===== config.mk =====
export PLATFORM = asap7
export DESIGN_NAME = crc32_mpeg
export DESIGN_NICKNAME = d
export VERILOG_FILES = /design/src/rtl/crc32_mpeg.sv
export SDC_FILE = /design/constraint.sdc
export NUM_CORES = 1
export LEC_CHECK = 0
export ABC_CLOCK_PERIOD_IN_PS = 320
export BUFFER_PORTS_ARGS = -buffer_cell BUFx3_ASAP7_75t_R
export CAP_MARGIN = 25
export CELL_PAD_IN_SITES_DETAIL_PLACEMENT = 1
export CELL_PAD_IN_SITES_GLOBAL_PLACEMENT = 1
export CORE_ASPECT_RATIO = 0.7
export CORE_MARGIN = 1.5
export CORE_UTILIZATION = 46
export CORNER = TC
export DETAILED_ROUTE_END_ITERATION = 10
export GPL_ROUTABILITY_DRIVEN = 0
export MAX_ROUTING_LAYER = M5
export PLACE_DENSITY_LB_ADDON = 0.1
export SETUP_SLACK_MARGIN = 5.0
export SLEW_MARGIN = 40
export SYNTH_ARGS = -nofsm -noshare
export SYNTH_HDL_FRONTEND = slang
export SYNTH_SLANG_ARGS = --single-unit

===== constraint.sdc =====
# times in ps, capacitances in fF
create_clock -name CLK -period 320 [get_ports CLK]
set_input_delay 16 -clock CLK [delete_from_list [all_inputs] [get_ports CLK]]
set_output_delay 16 -clock CLK [all_outputs]
set_load 1 [all_outputs]

===== src/rtl/crc32_mpeg.sv =====
// CRC-32/MPEG-2 generator: poly 0x04C11DB7, init 0xFFFFFFFF, MSB-first,
// no reflection, no final XOR; absorbs one byte per clock.
module crc32_mpeg (
  input  logic        CLK,
  input  logic        RST,
  input  logic        ENA,
  input  logic        INIT,
  input  logic [7:0]  D,
  output logic [31:0] CRC
);

  localparam logic [31:0] POLY     = 32'h04C1_1DB7;
  localparam logic [31:0] INIT_VAL = 32'hFFFF_FFFF;

  logic [31:0] crc_q;
  logic [31:0] crc_d;

  // Eight unrolled bit-serial steps, bit 7 first, collapse into one XOR network.
  function automatic logic [31:0] crc_byte(input logic [31:0] c_in, input logic [7:0] d_in);
    logic [31:0] c;
    logic        fb;
    c = c_in;
    for (int unsigned i = 0; i < 8; i++) begin
      fb = c[31] ^ d_in[7 - i];
      c  = {c[30:0], 1'b0} ^ (fb ? POLY : '0);
    end
    return c;
  endfunction

  always_comb begin
    crc_d = crc_q;
    if (INIT) begin
      crc_d = INIT_VAL;
    end else if (ENA) begin
      crc_d = crc_byte(crc_q, D);
    end
  end

  always_ff @(posedge CLK or posedge RST) begin
    if (RST) begin
      crc_q <= INIT_VAL;
    end else begin
      crc_q <= crc_d;
    end
  end

  assign CRC = crc_q;

endmodule


===== asap7_excerpts/config.mk =====
# From asap7/config.mk (excerpt)
# A value set with ?= is a default, which the design's own settings replace.
export DONT_USE_CELLS          = *x1p*_ASAP7* *xp*_ASAP7*
export DONT_USE_CELLS          += SDF* ICG*
export IO_PLACER_H             ?= M4
export IO_PLACER_V             ?= M5
export PLACE_DENSITY ?= 0.60
export MIN_ROUTING_LAYER       ?= M2
export MIN_CLK_ROUTING_LAYER   ?= M4
export MAX_ROUTING_LAYER       ?= M7

===== asap7_excerpts/tech.lef =====
# From asap7/lef/asap7_tech_1x_201209.lef (excerpt)
LAYER M1
  TYPE ROUTING ;
  DIRECTION VERTICAL ;
  PITCH 0.036 ;
  WIDTH 0.018 ;
END M1
LAYER M2
  TYPE ROUTING ;
  DIRECTION HORIZONTAL ;
  WIDTH 0.018 ;
  PITCH 0.045 0.036 ;
END M2
LAYER M3
  TYPE ROUTING ;
  DIRECTION VERTICAL ;
  PITCH 0.036 ;
  WIDTH 0.018 ;
END M3
LAYER M4
  TYPE ROUTING ;
  DIRECTION HORIZONTAL ;
  PITCH 0.048 ;
  WIDTH 0.024 ;
END M4
LAYER M5
  TYPE ROUTING ;
  DIRECTION VERTICAL ;
  PITCH 0.048 ;
  WIDTH 0.024 ;
END M5
LAYER M6
  TYPE ROUTING ;
  DIRECTION HORIZONTAL ;
  PITCH 0.064 ;
  WIDTH 0.032 ;
END M6
LAYER M7
  TYPE ROUTING ;
  DIRECTION VERTICAL ;
  PITCH 0.064 ;
  WIDTH 0.032 ;
  TYPE ROUTING ;
  DIRECTION VERTICAL ;
END M7
# From asap7/lef/asap7sc7p5t_28_R_1x_220121a.lef (excerpt)
SITE asap7sc7p5t
  CLASS CORE ;
  SIZE 0.054 BY 0.270 ;
END asap7sc7p5t

===== asap7_excerpts/setRC.tcl =====
# From asap7/setRC.tcl (excerpt)
# kohm/um and fF/um, for estimates until the routed wires are extracted.
set_layer_rc -layer M2 -resistance 4.62311E-02 -capacitance 1.84542E-01
set_layer_rc -layer M3 -resistance 3.63251E-02 -capacitance 1.53955E-01
set_layer_rc -layer M4 -resistance 2.03083E-02 -capacitance 1.89434E-01
set_layer_rc -layer M5 -resistance 1.93005E-02 -capacitance 1.71593E-01
set_layer_rc -layer M6 -resistance 1.18619E-02 -capacitance 1.76146E-01
set_layer_rc -layer M7 -resistance 1.25311E-02 -capacitance 1.47030E-01
set_wire_rc -signal -resistance 3.23151E-02 -capacitance 1.73323E-01
set_wire_rc -clock -resistance 5.13971E-02 -capacitance 1.44549E-01

===== asap7_excerpts/cells.lib =====
/* An excerpt, not the whole library; the values are those that the flow read. It holds, for a
   selection of cell families, the type with the most total area after synthesis of the first run.
   It also covers part of the worst setup path after synthesis of the first run. Delay tables are
   given for some arcs of that path, cut to the rows and columns near its slews and loads. Of an
   arc's conditions, only those that set its delay on the path are kept. The other tables are
   samples, cut to their first index points. Units and nominal conditions, the same in each file,
   are given once. Everything else is left out. */
/* asap7/lib/NLDM/asap7sc7p5t_AO_RVT_TT_nldm_211120.lib.gz */
library (asap7sc7p5t_AO_RVT_TT_nldm_211120) {
  delay_model : table_lookup;
  capacitive_load_unit (1,ff);
  leakage_power_unit : "1pW";
  time_unit : "1ps";
  voltage_unit : "1V";
  nom_temperature : 25;
  nom_voltage : 0.7;
  operating_conditions (PVT_0P7V_25C) {
    process : 1;
    temperature : 25;
    voltage : 0.7;
  }
  cell (AOI22x1_ASAP7_75t_R) {
    area : 0.1458;
    leakage_power () {
      value : 176.342;
    }
    pin (Y) {
      direction : output;
      function : "(!A1 * !B1) + (!A1 * !B2) + (!A2 * !B1) + (!A2 * !B2)";
      max_capacitance : 46.08;
    }
    pin (A1) {
      direction : input;
      capacitance : 1.07125;
    }
    pin (A2) {
      direction : input;
      capacitance : 1.20547;
    }
    pin (B1) {
      direction : input;
      capacitance : 0.977455;
    }
    pin (B2) {
      direction : input;
      capacitance : 1.12135;
    }
  }
}
/* asap7/lib/NLDM/asap7sc7p5t_SEQ_RVT_TT_nldm_220123.lib */
library (asap7sc7p5t_SEQ_RVT_TT_nldm_220123) {
  lu_table_template (delay_template_7x7) {
    variable_1 : input_net_transition;
    variable_2 : total_output_net_capacitance;
  }
  power_lut_template (passive_power_template_7x1) {
    variable_1 : input_transition_time;
  }
  cell (DFFASRHQNx1_ASAP7_75t_R) {
    area : 0.37908;
    leakage_power () {
      value : 288.555;
    }
    pin (QN) {
      direction : output;
      function : "IQN";
      max_capacitance : 46.08;
      timing () {
        related_pin : "CLK";
        timing_sense : non_unate;
        timing_type : rising_edge;
        cell_rise (delay_template_7x7) {
          index_1 ("5, 10");
          index_2 ("0.72, 1.44, 2.88");
          values ( \
            "51.286, 56.4726, 65.0016", \
            "53.0107, 58.1956, 66.7304" \
          );
        }
      }
    }
    pin (CLK) {
      direction : input;
      capacitance : 0.462899;
      internal_power () {
        when : "(!D * !RESETN * !SETN * !QN)";
        rise_power (passive_power_template_7x1) {
          index_1 ("5, 10, 20");
          values ( \
            "0.267014, 0.264108, 0.259228" \
          );
        }
      }
    }
    pin (D) {
      direction : input;
      capacitance : 0.561679;
    }
    pin (RESETN) {
      direction : input;
      capacitance : 0.73979;
    }
    pin (SETN) {
      direction : input;
      capacitance : 1.07945;
    }
    ff (IQN,IQNN) {
      clear : "!SETN";
      clocked_on : "CLK";
      next_state : "!D";
      preset : "!RESETN";
    }
  }
}
/* asap7/lib/NLDM/asap7sc7p5t_SIMPLE_RVT_TT_nldm_211120.lib.gz */
library (asap7sc7p5t_SIMPLE_RVT_TT_nldm_211120) {
  lu_table_template (delay_template_7x7_x1) {
    variable_1 : input_net_transition;
    variable_2 : total_output_net_capacitance;
  }
  cell (AND3x2_ASAP7_75t_R) {
    area : 0.10206;
    pin (Y) {
      direction : output;
      function : "(A * B * C)";
      max_capacitance : 92.16;
      timing () {
        related_pin : "B";
        timing_sense : positive_unate;
        timing_type : combinational;
        cell_rise (delay_template_7x7_x1) {
          index_1 ("5, 10");
          index_2 ("1.44, 2.88");
          values ( \
            "27.904, 32.1262", \
            "29.0595, 33.2905" \
          );
        }
      }
    }
    pin (A) {
      direction : input;
      capacitance : 0.590458;
    }
    pin (B) {
      direction : input;
      capacitance : 0.550805;
    }
    pin (C) {
      direction : input;
      capacitance : 0.584114;
    }
  }
  cell (NAND2x1_ASAP7_75t_R) {
    area : 0.08748;
    leakage_power () {
      value : 91.2355;
    }
    pin (Y) {
      direction : output;
      function : "(!A) + (!B)";
      max_capacitance : 46.08;
    }
    pin (A) {
      direction : input;
      capacitance : 0.990183;
    }
    pin (B) {
      direction : input;
      capacitance : 0.990331;
    }
  }
  cell (OR4x1_ASAP7_75t_R) {
    area : 0.10206;
    pin (Y) {
      direction : output;
      function : "(A) + (B) + (C) + (D)";
      max_capacitance : 46.08;
      timing () {
        related_pin : "C";
        timing_sense : positive_unate;
        timing_type : combinational;
        cell_rise (delay_template_7x7_x1) {
          index_1 ("10, 20, 40");
          index_2 ("0.72, 1.44");
          values ( \
            "16.2213, 19.3257", \
            "19.4205, 22.5194", \
            "23.9628, 27.1177" \
          );
        }
      }
    }
    pin (A) {
      direction : input;
      capacitance : 0.596175;
    }
    pin (B) {
      direction : input;
      capacitance : 0.551855;
    }
    pin (C) {
      direction : input;
      capacitance : 0.547777;
    }
    pin (D) {
      direction : input;
      capacitance : 0.567232;
    }
  }
  cell (XNOR2x1_ASAP7_75t_R) {
    area : 0.17496;
    pin (Y) {
      direction : output;
      function : "(A * B) + (!A * !B)";
      max_capacitance : 46.08;
      timing () {
        related_pin : "A";
        timing_sense : positive_unate;
        timing_type : combinational;
        when : "B";
        cell_fall (delay_template_7x7_x1) {
          index_1 ("20, 40, 80");
          index_2 ("2.88, 5.76");
          values ( \
            "29.152, 37.3107", \
            "34.5572, 42.8573", \
            "42.2731, 50.5731" \
          );
        }
      }
    }
    pin (A) {
      direction : input;
      capacitance : 1.51956;
    }
    pin (B) {
      direction : input;
      capacitance : 1.51635;
    }
  }
  cell (XNOR2x2_ASAP7_75t_R) {
    area : 0.16038;
    leakage_power () {
      value : 236.537;
    }
    pin (Y) {
      direction : output;
      function : "(A * B) + (!A * !B)";
      max_capacitance : 92.16;
    }
    pin (A) {
      direction : input;
      capacitance : 0.972655;
    }
    pin (B) {
      direction : input;
      capacitance : 0.940348;
    }
  }
}

==> Word level (Yosys, flattened, before mapping) <==
Index checks and enable logic that the tools add are counted.
W data, S select, Z words.
{ "op_classes": {"mux": 10, "bitwise": 16, "reduce_logical": 1} }
{ "op_table": {"columns": ["operator", "n"], "rows": [
  ["$xor A32 B27 Y32", 8],
  ["$mux W27", 8],
  ["$mux W32", 2],
  ["$xor A1 B1 Y1", 8],
  ["$reduce_bool A2 Y1", 1]
]} }
{ "word_totals": {"regBits": 32, "inputBits": 12, "output_inout_bits": 32, "wordCells": 28} }

==> Logic depth before layout (Yosys ltp) <==
Gate-level depths: netlist of the first run.
{ "logic_depth": {"ltp_word": 26, "mapped_depth": 6, "mapped_depth_nobuf": 6} }

==> Worst setup path after synthesis of the first run <==
OpenSTA, ideal clock, no wires.
{ "synth_path": {"kind": "register to register", "from": "register crc_q[31] (netlist: CRC[31])", "to": "register crc_q[12] (netlist: CRC[12])", "setup_time_ps": 19.7, "t_arrival_ps": 287.4, "setup_slack_ps": 12.9, "path_stages_with_launch": 7, "path_buffers": 0, "cell_sequence": "DFFASRHQNx1 -> XNOR2x2 -> XNOR2x1 -> XNOR2x1 -> XOR2x2 -> OR4x1 -> AND3x2"} }
{ "synth_via": {"elab_chain_len": 14} }
{ "synth_lines": {"columns": ["element", "line_no", "rtl"], "rows": [
  ["start: declaration", "15", "logic [31:0] crc_q;"],
  ["start signal: assignment", "43", "crc_q <= crc_d;"],
  ["$xor A1 B1 Y1 *", "24", "fb = c[31] ^ d_in[7 - i];"],
  ["$mux W27 *", "25", "c = {c[30:0], 1'b0} ^ (fb ? POLY : '0);"],
  ["$xor A32 B27 Y32 * (6 in a row)", "25", null],
  ["$xor A1 B1 Y1", "24", null],
  ["$mux W27", "25", null],
  ["$xor A32 B27 Y32 * (2 in a row)", "25", null],
  ["$mux W32 *", "34", "end else if (ENA) begin"],
  ["$mux W32 *", "32", "if (INIT) begin"]
]} }
Every way passes the cells marked *; elsewhere a longest branch is shown, timed or not. The select of a mux whose other input is x is not followed.
A chain may end at the register's enable or synchronous reset.

==> Worst setup path after layout of the first run <==
{ "layout_path": {"from": "register crc_q[29] (netlist: CRC[29])", "to": "register crc_q[9] (netlist: CRC[9])"} }
{ "layout_via": {"elab_chain_len": 12} }
{ "layout_lines": {"columns": ["element", "line_no"], "rows": [
  ["$xor A32 B27 Y32 (2 in a row)", "25"],
  ["$xor A1 B1 Y1", "24"],
  ["$mux W27", "25"],
  ["$xor A32 B27 Y32 (6 in a row)", "25"],
  ["$mux W32", "34"],
  ["$mux W32", "32"]
]} }
Every way passes these cells. The select of a mux whose other input is x is not followed.

==> The excerpt's cells in the synthesized netlist of the first run <==
{ "synth_cells_by_type": {"columns": ["cell_type", "n", "area_um2"], "rows": [
  ["DFFASRHQNx1", 32, 12.131],
  ["XNOR2x2", 56, 8.981],
  ["AOI22x1", 13, 1.895],
  ["NAND2x1", 18, 1.575],
  ["XNOR2x1", 4, 0.700],
  ["OR4x1", 3, 0.306],
  ["AND3x2", 1, 0.102],
  ["other types (14)", 93, 7.115],
  ["total", 220, 32.805]
]} }

==> Slew, load and delay along the worst setup path after synthesis of the first run <==
OpenSTA, ideal clock, no wires.
{ "synth_launch": {"kind": "register to register", "launch_clk_at_ps": 0.0} }
{ "synth_arcs": {"columns": ["cell_type", "arc", "edge_in_out", "input_slew_ps", "load_cap_fF", "arc_delay_ps"], "rows": [
  ["DFFASRHQNx1", "CLK->QN", "rise->rise", 0.0, 2.55, 61.3],
  ["XNOR2x2", "A->Y", "rise->fall", 36.4, 9.19, 58.0],
  ["XNOR2x1", "A->Y", "fall->fall", 37.4, 4.16, 37.5],
  ["XNOR2x1", "B->Y", "fall->fall", 34.6, 4.53, 38.8],
  ["XOR2x2", "B->Y", "fall->rise", 38.3, 2.90, 47.0],
  ["OR4x1", "C->Y", "rise->rise", 19.5, 0.55, 18.5],
  ["AND3x2", "B->Y", "rise->rise", 8.8, 0.56, 26.2]
]} }
{ "synth_path_end": {"t_arrival_ps": 287.4, "required_ps": 300.3, "setup_slack_ps": 12.9} }

==> results.ini, run 1 <==
[final_layout]
diodes=0
fin_util=0.602
fin_area_sq_um=40.8
drive_gt1_frac=0.450
largest_reg_flops=32
syn_to_final_growth_pct=24.5
nets=319

[drt]
viasPerCell=6.19
drc_errors=0
via_count=2211
drt-pass1-iter-count=2
routed_wl_microns=726
dr.first_iter.drc_count=22
ant_nets=0
wire_per_inst_microns=2.03

[sta]
rsz0062_at_grt=false
slew_headroom=0.692
fin_skew_ps=5.05
finalHoldViolCount=0
fin_crit_ps=303
slew_violations=0
finalCritPeriodShare=0.948
worst_pin_slew_ps=98.5
tns_ps=0
finalSetupViolCount=0
fmax_mhz=3300

[power]
power_density_nw_per_um2=26500
p_seq_frac=0.204
peakVddDrop_uv=8620
cellLeakagePower_uw=0.0303
clkPwrFrac=0.068
total_power_uw=1080
switching_share=0.375
comb_power_share=0.729
p_switching_uw=406
p_int_uw=677

[worst_setup_path]
critPathLaunch=CRC[29]
critical-path-max-stage-delay_ps=75
ff2ff_path_depth=6
cp-end-kind=flip-flop
ff2ff_setup_slack_ps=17
crit_type=reg2reg
crit_end=CRC[9]
worstReg2RegEnd=CRC[9]
start_kind=flip-flop
slowest_stage=DFFASRHQNx1
crit_top_cell=XNOR2x2
path_cells=XNOR2x2, XNOR2x2, XNOR2x2, XNOR2x2, NAND3x1, OA211x2
cp_data_required_time_ps=358
critical_path_arrival_ps=341
reg2reg_from=CRC[29]
cp_max_fo=8

[place]
hpwl_microns=561
placed_cell_area_sq_um=40.0
port_buffers=43

[synthesis]
synth_warnings=1
async_reset_ff_frac=1.00
syn_area_sq_um=32.8
syn_inst=220
synth-seq-area-share=0.370
yosysUniqueCellTypes=21
synthTopCellsByArea=DFFASRHQNx1 37%, XNOR2x2 27%, AOI22x1 5.8%, NAND2x1 4.8%, INVx1 4.5%
ys_ff_latch=32
synthFlopType=DFFASRHQNx1
synth_common_cells=56 x XNOR2x2, 34 x INVx1, 32 x DFFASRHQNx1, 18 x NAND2x1, 15 x AO21x1
yosysTopAreaCell=DFFASRHQNx1
synth.most_common_cell=XNOR2x2
avgSynthCellArea_sq_um=0.149
synth_top_area_frac=0.370

[clocking]
cts_made_buffers=5
htree_levels=2
cts_resized=0
cts_tree=built
clk_latency_ps=53
cts_root_buf=BUFx2
clkTransAtPathRegs_ps=30
ctsHoldBuffers=3
clk_path_buf_depth=2
clock-sinks=32
postCtsSetupRepairBufs=0

[global_route]
gr-total-overflow=0
grt_pass1_wl_mm=1.13
track_usage=0.0907
grt_pass1_vias=2102
grt_max_degree=22

[die]
die_y_microns=10.1
pin_count=44
row_count=25
initial_core_util=0.484
die_w_microns=13.1
core_sq_um=67.8
die_area_sq_um=132

[run]
maxCapViolCount=0

[worst_hold_path]
hp-class=in2reg

[run_status]
status=completed

[through the flow]
| stage | worst slack, ps | instances | hold slack, ps |
|---|---|---|---|
| after floorplan | 12.9 | 251 | 44.4 |
| after global placement | 22.5 | 345 | 56.4 |
| after detailed placement | 20.0 | 347 | 41.4 |
| after CTS | 15.5 | 357 | 3.56 |
| after global routing | 8.73 | 357 | 2.58 |
| final | 16.6 | 357 | 5.55 |
[kinds of logic after synthesis]
kind of cell,Yosys count,synth area share
buf+inv,42,0.0631
flops,32,0.370
simple gates,48,0.134
other cells,1,0.00133
xor+xnor,65,0.320
compound gates,32,0.112
[per-layer routing]
| layer | up-vias | track usage | routed length, microns |
|---|---|---|---|
| M7 | - | - | 0 |
| M6 | 0 | - | 0 |
| M5 | 0 | 0.0225 | 28 |
| M4 | 28 | 0.0205 | 53 |
| M3 | 108 | 0.127 | 328 |
| M2 | 1263 | 0.172 | 315 |
| M1 | 812 | - | - |
[cell type report]
class	instances	area, sq um
fill	521	27.0
multi-input combinational	145	18.6
sequential	32	12.1
timing repair buffer	57	5.15
inverter	34	1.50
tap	50	1.46
tie	32	1.40
clock buffer	7	0.642
[how the worst min path moves through the flow]
stage	depth (start not counted)	startpoint	slack [ps]	end
3_5_place_dp	2	RST	41	CRC[31]
4_1_cts	3	ENA	4	CRC[28]
6_report	3	ENA	6	CRC[28]
2_1_floorplan	2	INIT	44	CRC[5]
3_3_place_gp	1	CRC[6]	56	CRC[6]
5_1_grt	3	ENA	3	CRC[28]
[worst max-delay path: cells and delay by family, from the launching register on]
family | cells | cell delay (ps)
AOI/OAI and AO/OA | 1 | 30
xor gates and xnor gates | 4 | 165
DFF | 1 | 75
and+or+nand+nor | 1 | 17
[power groups by stage]
stage	clock network, uW	registers (uW)	logic (uW)
after floorplan	0	219	656
after CTS	73.3	221	794
after detailed placement	0	225	790
after global placement	0	224	787
final	73.3	220	790
after global routing	76.4	224	822
[layout by cell type, fill, tap and decap left out, drive strengths merged, types with 5 or more instances in the layout]
cell type / synthesis / routed
XNOR2: 60 / 60
AOI22: 13 / 13
NAND2: 18 / 18
INV: 34 / 34
AO21: 15 / 15
TIEHI: 1 / 32
XOR2: 5 / 5
BUF: 8 / 64
OR2: 7 / 7
DFFASRHQN: 32 / 32
NOR2: 10 / 10
Note: power is estimated with default switching activity, not from simulation.
==> inputs of run 2 (changes only) <==
--- a/config.mk
+++ b/config.mk
@@ -7,3 +7,3 @@
 export LEC_CHECK = 0
-export ABC_CLOCK_PERIOD_IN_PS = 320
+export ABC_CLOCK_PERIOD_IN_PS = 363
 export BUFFER_PORTS_ARGS = -buffer_cell BUFx3_ASAP7_75t_R
@@ -14,4 +14,5 @@
 export CORE_MARGIN = 1.5
-export CORE_UTILIZATION = 46
+export CORE_UTILIZATION = 49
 export CORNER = TC
+export CTS_CLUSTER_DIAMETER = 30
 export DETAILED_ROUTE_END_ITERATION = 10
==> constraint.sdc (replaced) <==
# times in ps, capacitances in fF
create_clock -name CLK -period 363 [get_ports CLK]
set_input_delay 54.45 -clock CLK [delete_from_list [all_inputs] [get_ports CLK]]
set_output_delay 54.45 -clock CLK [all_outputs]
set_load 1 [all_outputs]
==> results.ini, run 2 (synthesis results as in run 1) <==
[run_status]
status=completed

[power]
clkPwrFrac=0.069  ; about the same
switching_share=0.375  ; about the same
power_density_nw_per_um2=23400  ; -12%
p_switching_uw=353  ; -13%
cellLeakagePower_uw=0.0298  ; -1.5%
p_seq_frac=0.207  ; +0.003
comb_power_share=0.724  ; -0.005
p_int_uw=588  ; -13%
peakVddDrop_uv=6540  ; -24%

[worst_setup_path]
critical_path_arrival_ps=350  ; +9 ps
cp-end-kind=flip-flop
worstReg2RegEnd=CRC[12]
critical-path-max-stage-delay_ps=73  ; about the same
cp_max_fo=5  ; -3
cp_data_required_time_ps=399  ; +41 ps
slowest_stage=DFFASRHQNx1
start_kind=flip-flop
path_buf_inv=0  ; unchanged
ff2ff_setup_slack_ps=49  ; +32 ps
crit_top_cell=XNOR2x1
cp.depth=6  ; unchanged
ff2ff_path_depth=6  ; unchanged
reg2reg_from=CRC[31]
crit_family=XOR/XNOR gates
crit_type=reg2reg
path_cells=XNOR2x2, XNOR2x1, XNOR2x1, XOR2x2, OR4x1, AND3x2

[final_layout]
largest_reg_flops=32  ; unchanged
nets=311  ; -2.5%
layout_common_cells=56 x XNOR2x2, 46 x BUFx3, 33 x INVx1
syn_to_final_growth_pct=22.9
layout_commonest_cell=XNOR2x2
diodes=0  ; unchanged
drive_gt1_frac=0.437  ; -0.0128
fin_cells=348  ; -2.5%

[clocking]
cts_made_buffers=5  ; unchanged
postCtsSetupRepairBufs=0  ; unchanged
ctsHoldBuffers=0  ; -3
cts_root_buf=BUFx2
cts_tree=built
clock-sinks=32  ; unchanged
clkTransAtPathRegs_ps=30  ; about the same
cts_resized=0  ; unchanged
clk_latency_ps=53  ; about the same
htree_levels=2  ; unchanged
clk_path_buf_depth=2  ; unchanged

[worst_hold_path]
hp-class=in2async

[sta]
finalCritPeriodShare=0.865  ; -0.0827
fin_crit_ps=314  ; +10.7 ps
finalHoldViolCount=0  ; unchanged
tns_ps=0  ; unchanged
fmax_mhz=3180  ; -3.4%
rsz0062_at_grt=false
worst_pin_slew_ps=85.0  ; -13.5 ps
finalSetupViolCount=0  ; unchanged
fin_skew_ps=6.04  ; +0.991 ps
slew_violations=0  ; unchanged
slew_headroom=0.734  ; +0.0422

[drt]
wire_per_inst_microns=2.05  ; +0.61%
viasPerCell=6.26  ; +1.1%
routed_wl_microns=712  ; -1.9%
ant_nets=0  ; unchanged
via_count=2180  ; -1.4%
dr.first_iter.drc_count=19  ; -14%
drc_errors=0  ; unchanged
drt-pass1-iter-count=3  ; +1

[die]
pin_count=44  ; unchanged
row_count=24  ; -4.0%
core_sq_um=63.0  ; -7.1%
die_area_sq_um=126  ; -4.5%
die_y_microns=9.85  ; -2.2%
initial_core_util=0.521  ; +0.0370
die_w_microns=12.8  ; -2.4%

[global_route]
grt_pass1_vias=2125  ; +1.1%
grt_max_degree=25  ; +14%
gr-total-overflow=0  ; unchanged
grt_pass1_wl_mm=1.12  ; -0.80%
track_usage=0.0919  ; +0.00126

[place]
hpwl_microns=554  ; -1.4%
port_buffers=43  ; unchanged
place_inst=340  ; -2.0%

[run]
maxCapViolCount=0  ; unchanged

[run 2: changes by cell type in the layout (fill, tap and decap cells not counted), sizes merged]
cell	before	now
BUF	64	57
[run 2: metal layers]
metal	track usage	vias to the layer above	routed length, microns
M1	-	797	-
M2	0.166	1216	292
M3	0.136	139	335
M4	0.0198	28	58
M5	0.0221	0	26
M6	-	0	0
M7	-	-	0
[run 2: worst max path at each step]
stage,startpoint,end
2_1_floorplan,CRC[31],CRC[12]
3_3_place_gp,CRC[31],CRC[12]
3_5_place_dp,CRC[29],CRC[9]
4_1_cts,CRC[29],CRC[12]
5_1_grt,CRC[31],CRC[12]
6_report,CRC[31],CRC[12]
[run 2: final cells by class]
type,count,area [sq um]
Sequential cell,32,12.1
Inverter,34,1.50
Tap cell,48,1.40
Clock buffer,8,0.685
Timing Repair Buffer,49,4.64
Fill cell,459,22.7
Multi-Input combinational cell,145,18.6
Tie cell,32,1.40
[run 2: stage by stage]
stage               hold WS (ps)  area (sq um)  worst slack, ps  power (uW)   util
floorplan                   55.2          34.2             55.9         772      -
global placement            56.4          39.2             57.1         875  0.622
detailed placement          57.6          39.6             54.7         882  0.629
CTS                         6.02          40.3             49.4         946  0.640
global route                5.08          40.3             40.9         976  0.640
finish                      6.29          40.3             48.9         942  0.640
[run 2: power groups by stage]
stage | sequential (uW) | combinational [uW] | clock [uW]
6_report | 195 | 682 | 64.8
5_1_grt | 198 | 710 | 67.9
4_1_cts | 195 | 686 | 65.3
3_5_place_dp | 199 | 683 | 0
3_3_place_gp | 198 | 677 | 0
2_1_floorplan | 193 | 578 | 0
==> inputs of run 3 (changes only) <==
ABC_CLOCK_PERIOD_IN_PS = 390   (was 363)
PLACE_DENSITY = 0.95   (was unset)
PLACE_DENSITY_LB_ADDON = unset   (was 0.1)
clock period = 390 ps   (was 363 ps; I/O delays follow)
==> results.ini, run 3 (synthesis results as in run 1) <==
[die]
row_count=24  ; unchanged
core_sq_um=63.0  ; unchanged
pin_count=44  ; unchanged
die_w_microns=12.8  ; unchanged
die_y_microns=9.85  ; unchanged
die_area_sq_um=126  ; unchanged
initial_core_util=0.521  ; unchanged

[global_route]
gr-total-overflow=0  ; unchanged
grt_max_degree=33  ; +32%
track_usage=0.0967  ; +0.00478
grt_pass1_wl_mm=1.18  ; +5.0%
grt_pass1_vias=2136  ; +0.52%

[worst_setup_path]
critical-path-max-stage-delay_ps=73  ; about the same
reg2reg_from=CRC[31]
ff2ff_setup_slack_ps=54  ; +5 ps
cp_data_required_time_ps=426  ; +27 ps
critical_path_arrival_ps=372  ; +22 ps
cp_max_fo=10  ; +5
crit_top_cell=XNOR2x1
slowest_stage=DFFASRHQNx1
start_kind=flip-flop
cp-end-kind=flip-flop
path_cells=XNOR2x2, XNOR2x1, XNOR2x1, XOR2x2, OR4x1, AND3x2
worstReg2RegEnd=CRC[12]
crit_type=reg2reg
ff2ff_path_depth=6  ; unchanged

[sta]
finalSetupViolCount=0  ; unchanged
fin_crit_ps=336  ; +21.8 ps
finalCritPeriodShare=0.861  ; -0.00412
fmax_mhz=2980  ; -6.5%
slew_headroom=0.620  ; -0.114
fin_skew_ps=5.30  ; -0.744 ps
slew_violations=0  ; unchanged
rsz0062_at_grt=false
worst_pin_slew_ps=121  ; +36.5 ps
finalHoldViolCount=0  ; unchanged
tns_ps=0  ; unchanged
holdWs_ps=6.60  ; +0.311 ps

[clocking]
ctsHoldBuffers=0  ; unchanged
clk_latency_ps=53  ; about the same
htree_levels=2  ; unchanged
cts_root_buf=BUFx2
clk_path_buf_depth=2  ; unchanged
cts_tree=built
postCtsSetupRepairBufs=0  ; unchanged
clock-sinks=32  ; unchanged
cts_made_buffers=5  ; unchanged
clkTransAtPathRegs_ps=34  ; +4 ps
cts_resized=0  ; unchanged

[power]
power_density_nw_per_um2=21900  ; -6.2%
p_int_uw=551  ; -6.3%
p_switching_uw=334  ; -5.5%
p_seq_frac=0.207  ; about the same
clkPwrFrac=0.075  ; +0.006
switching_share=0.377  ; +0.00208
cellLeakagePower_uw=0.0300  ; +0.43%
comb_power_share=0.718  ; -0.006
peakVddDrop_uv=6130  ; -6.3%

[drt]
via_count=2207  ; +1.2%
ant_nets=0  ; unchanged
drt-pass1-iter-count=3  ; unchanged
drc_errors=0  ; unchanged
dr.first_iter.drc_count=86  ; +67
routed_wl_microns=752  ; +5.6%
viasPerCell=6.34  ; +1.2%
wire_per_inst_microns=2.16  ; +5.6%

[final_layout]
nets=311  ; unchanged
diodes=0  ; unchanged
drive_gt1_frac=0.437  ; unchanged
layout_commonest_cell=XNOR2x2
largest_reg_flops=32  ; unchanged
syn_to_final_growth_pct=23.1
layout_common_cells=56 x XNOR2x2, 47 x BUFx3, 33 x INVx1
fin_util=0.641  ; +0.00116

[place]
port_buffers=43  ; unchanged
hpwl_microns=559  ; +0.94%

[run_status]
status=completed

[worst_hold_path]
hp-class=in2async

[run]
maxCapViolCount=0  ; unchanged

run 3: cell count changes in the layout (fill, tap and decap cells not counted):
cell,delta
BUFx12f,+1
BUFx6f,-1
BUFx12,-1
BUFx2,-2
BUFx3,+1
BUFx8,+1
INVx3,+1
run 3: worst max path at each step:
stage,start,end,slack (ps),cells after the start
after floorplan,CRC[31],CRC[12],83,6
after global placement,D[7],CRC[12],71,7
after detailed placement,D[7],CRC[12],61,7
after CTS,CRC[31],CRC[12],55,6
after global routing,CRC[31],CRC[12],46,6
final,CRC[31],CRC[12],54,6
run 3: final cells by class:
cell class	count	area, sq um
timing repair buffer	49	4.61
fill	469	22.6
sequential	32	12.1
clock inverter	1	0.0729
multi-input combinational	145	18.6
tap	48	1.40
clock buffer	7	0.714
inverter	34	1.50
tie	32	1.40
run 3: power by group through the flow:
stage / Sequential, uW / Combinational [uW] / Clock [uW]
detailed placement: 186 / 633 / 0
global route: 186 / 663 / 69.5
finish: 183 / 636 / 66.2
CTS: 183 / 638 / 66.5
floorplan: 180 / 538 / 0
global placement: 185 / 627 / 0
run 3: metrics by stage:
stage	total power, uW	cells	worst slack (ps)	instance area, sq um
2_1_floorplan	718	251	82.9	34.2
3_5_place_dp	820	338	61.5	39.1
5_1_grt	919	348	46.0	40.4
6_report	885	348	54.1	40.4
3_3_place_gp	812	338	70.7	39.1
4_1_cts	887	346	55.1	39.9
run 3: worst max-delay path, delay by kind of cell, from the launching register on:
kind                      cells  cell delay, ps
xor gates and xnor gates      4             193
DFF                           1              73
and+or+nand+nor               2              48
run 3: routing by layer:
metal  vias to the layer above  global-route usage  routed length, microns
M1                         798                   -                       -
M2                        1243               0.174                     289
M3                         140               0.143                     360
M4                          26              0.0229                      73
M5                           0              0.0231                      29
M6                           0                   -                       0
M7                           -                   -                       0
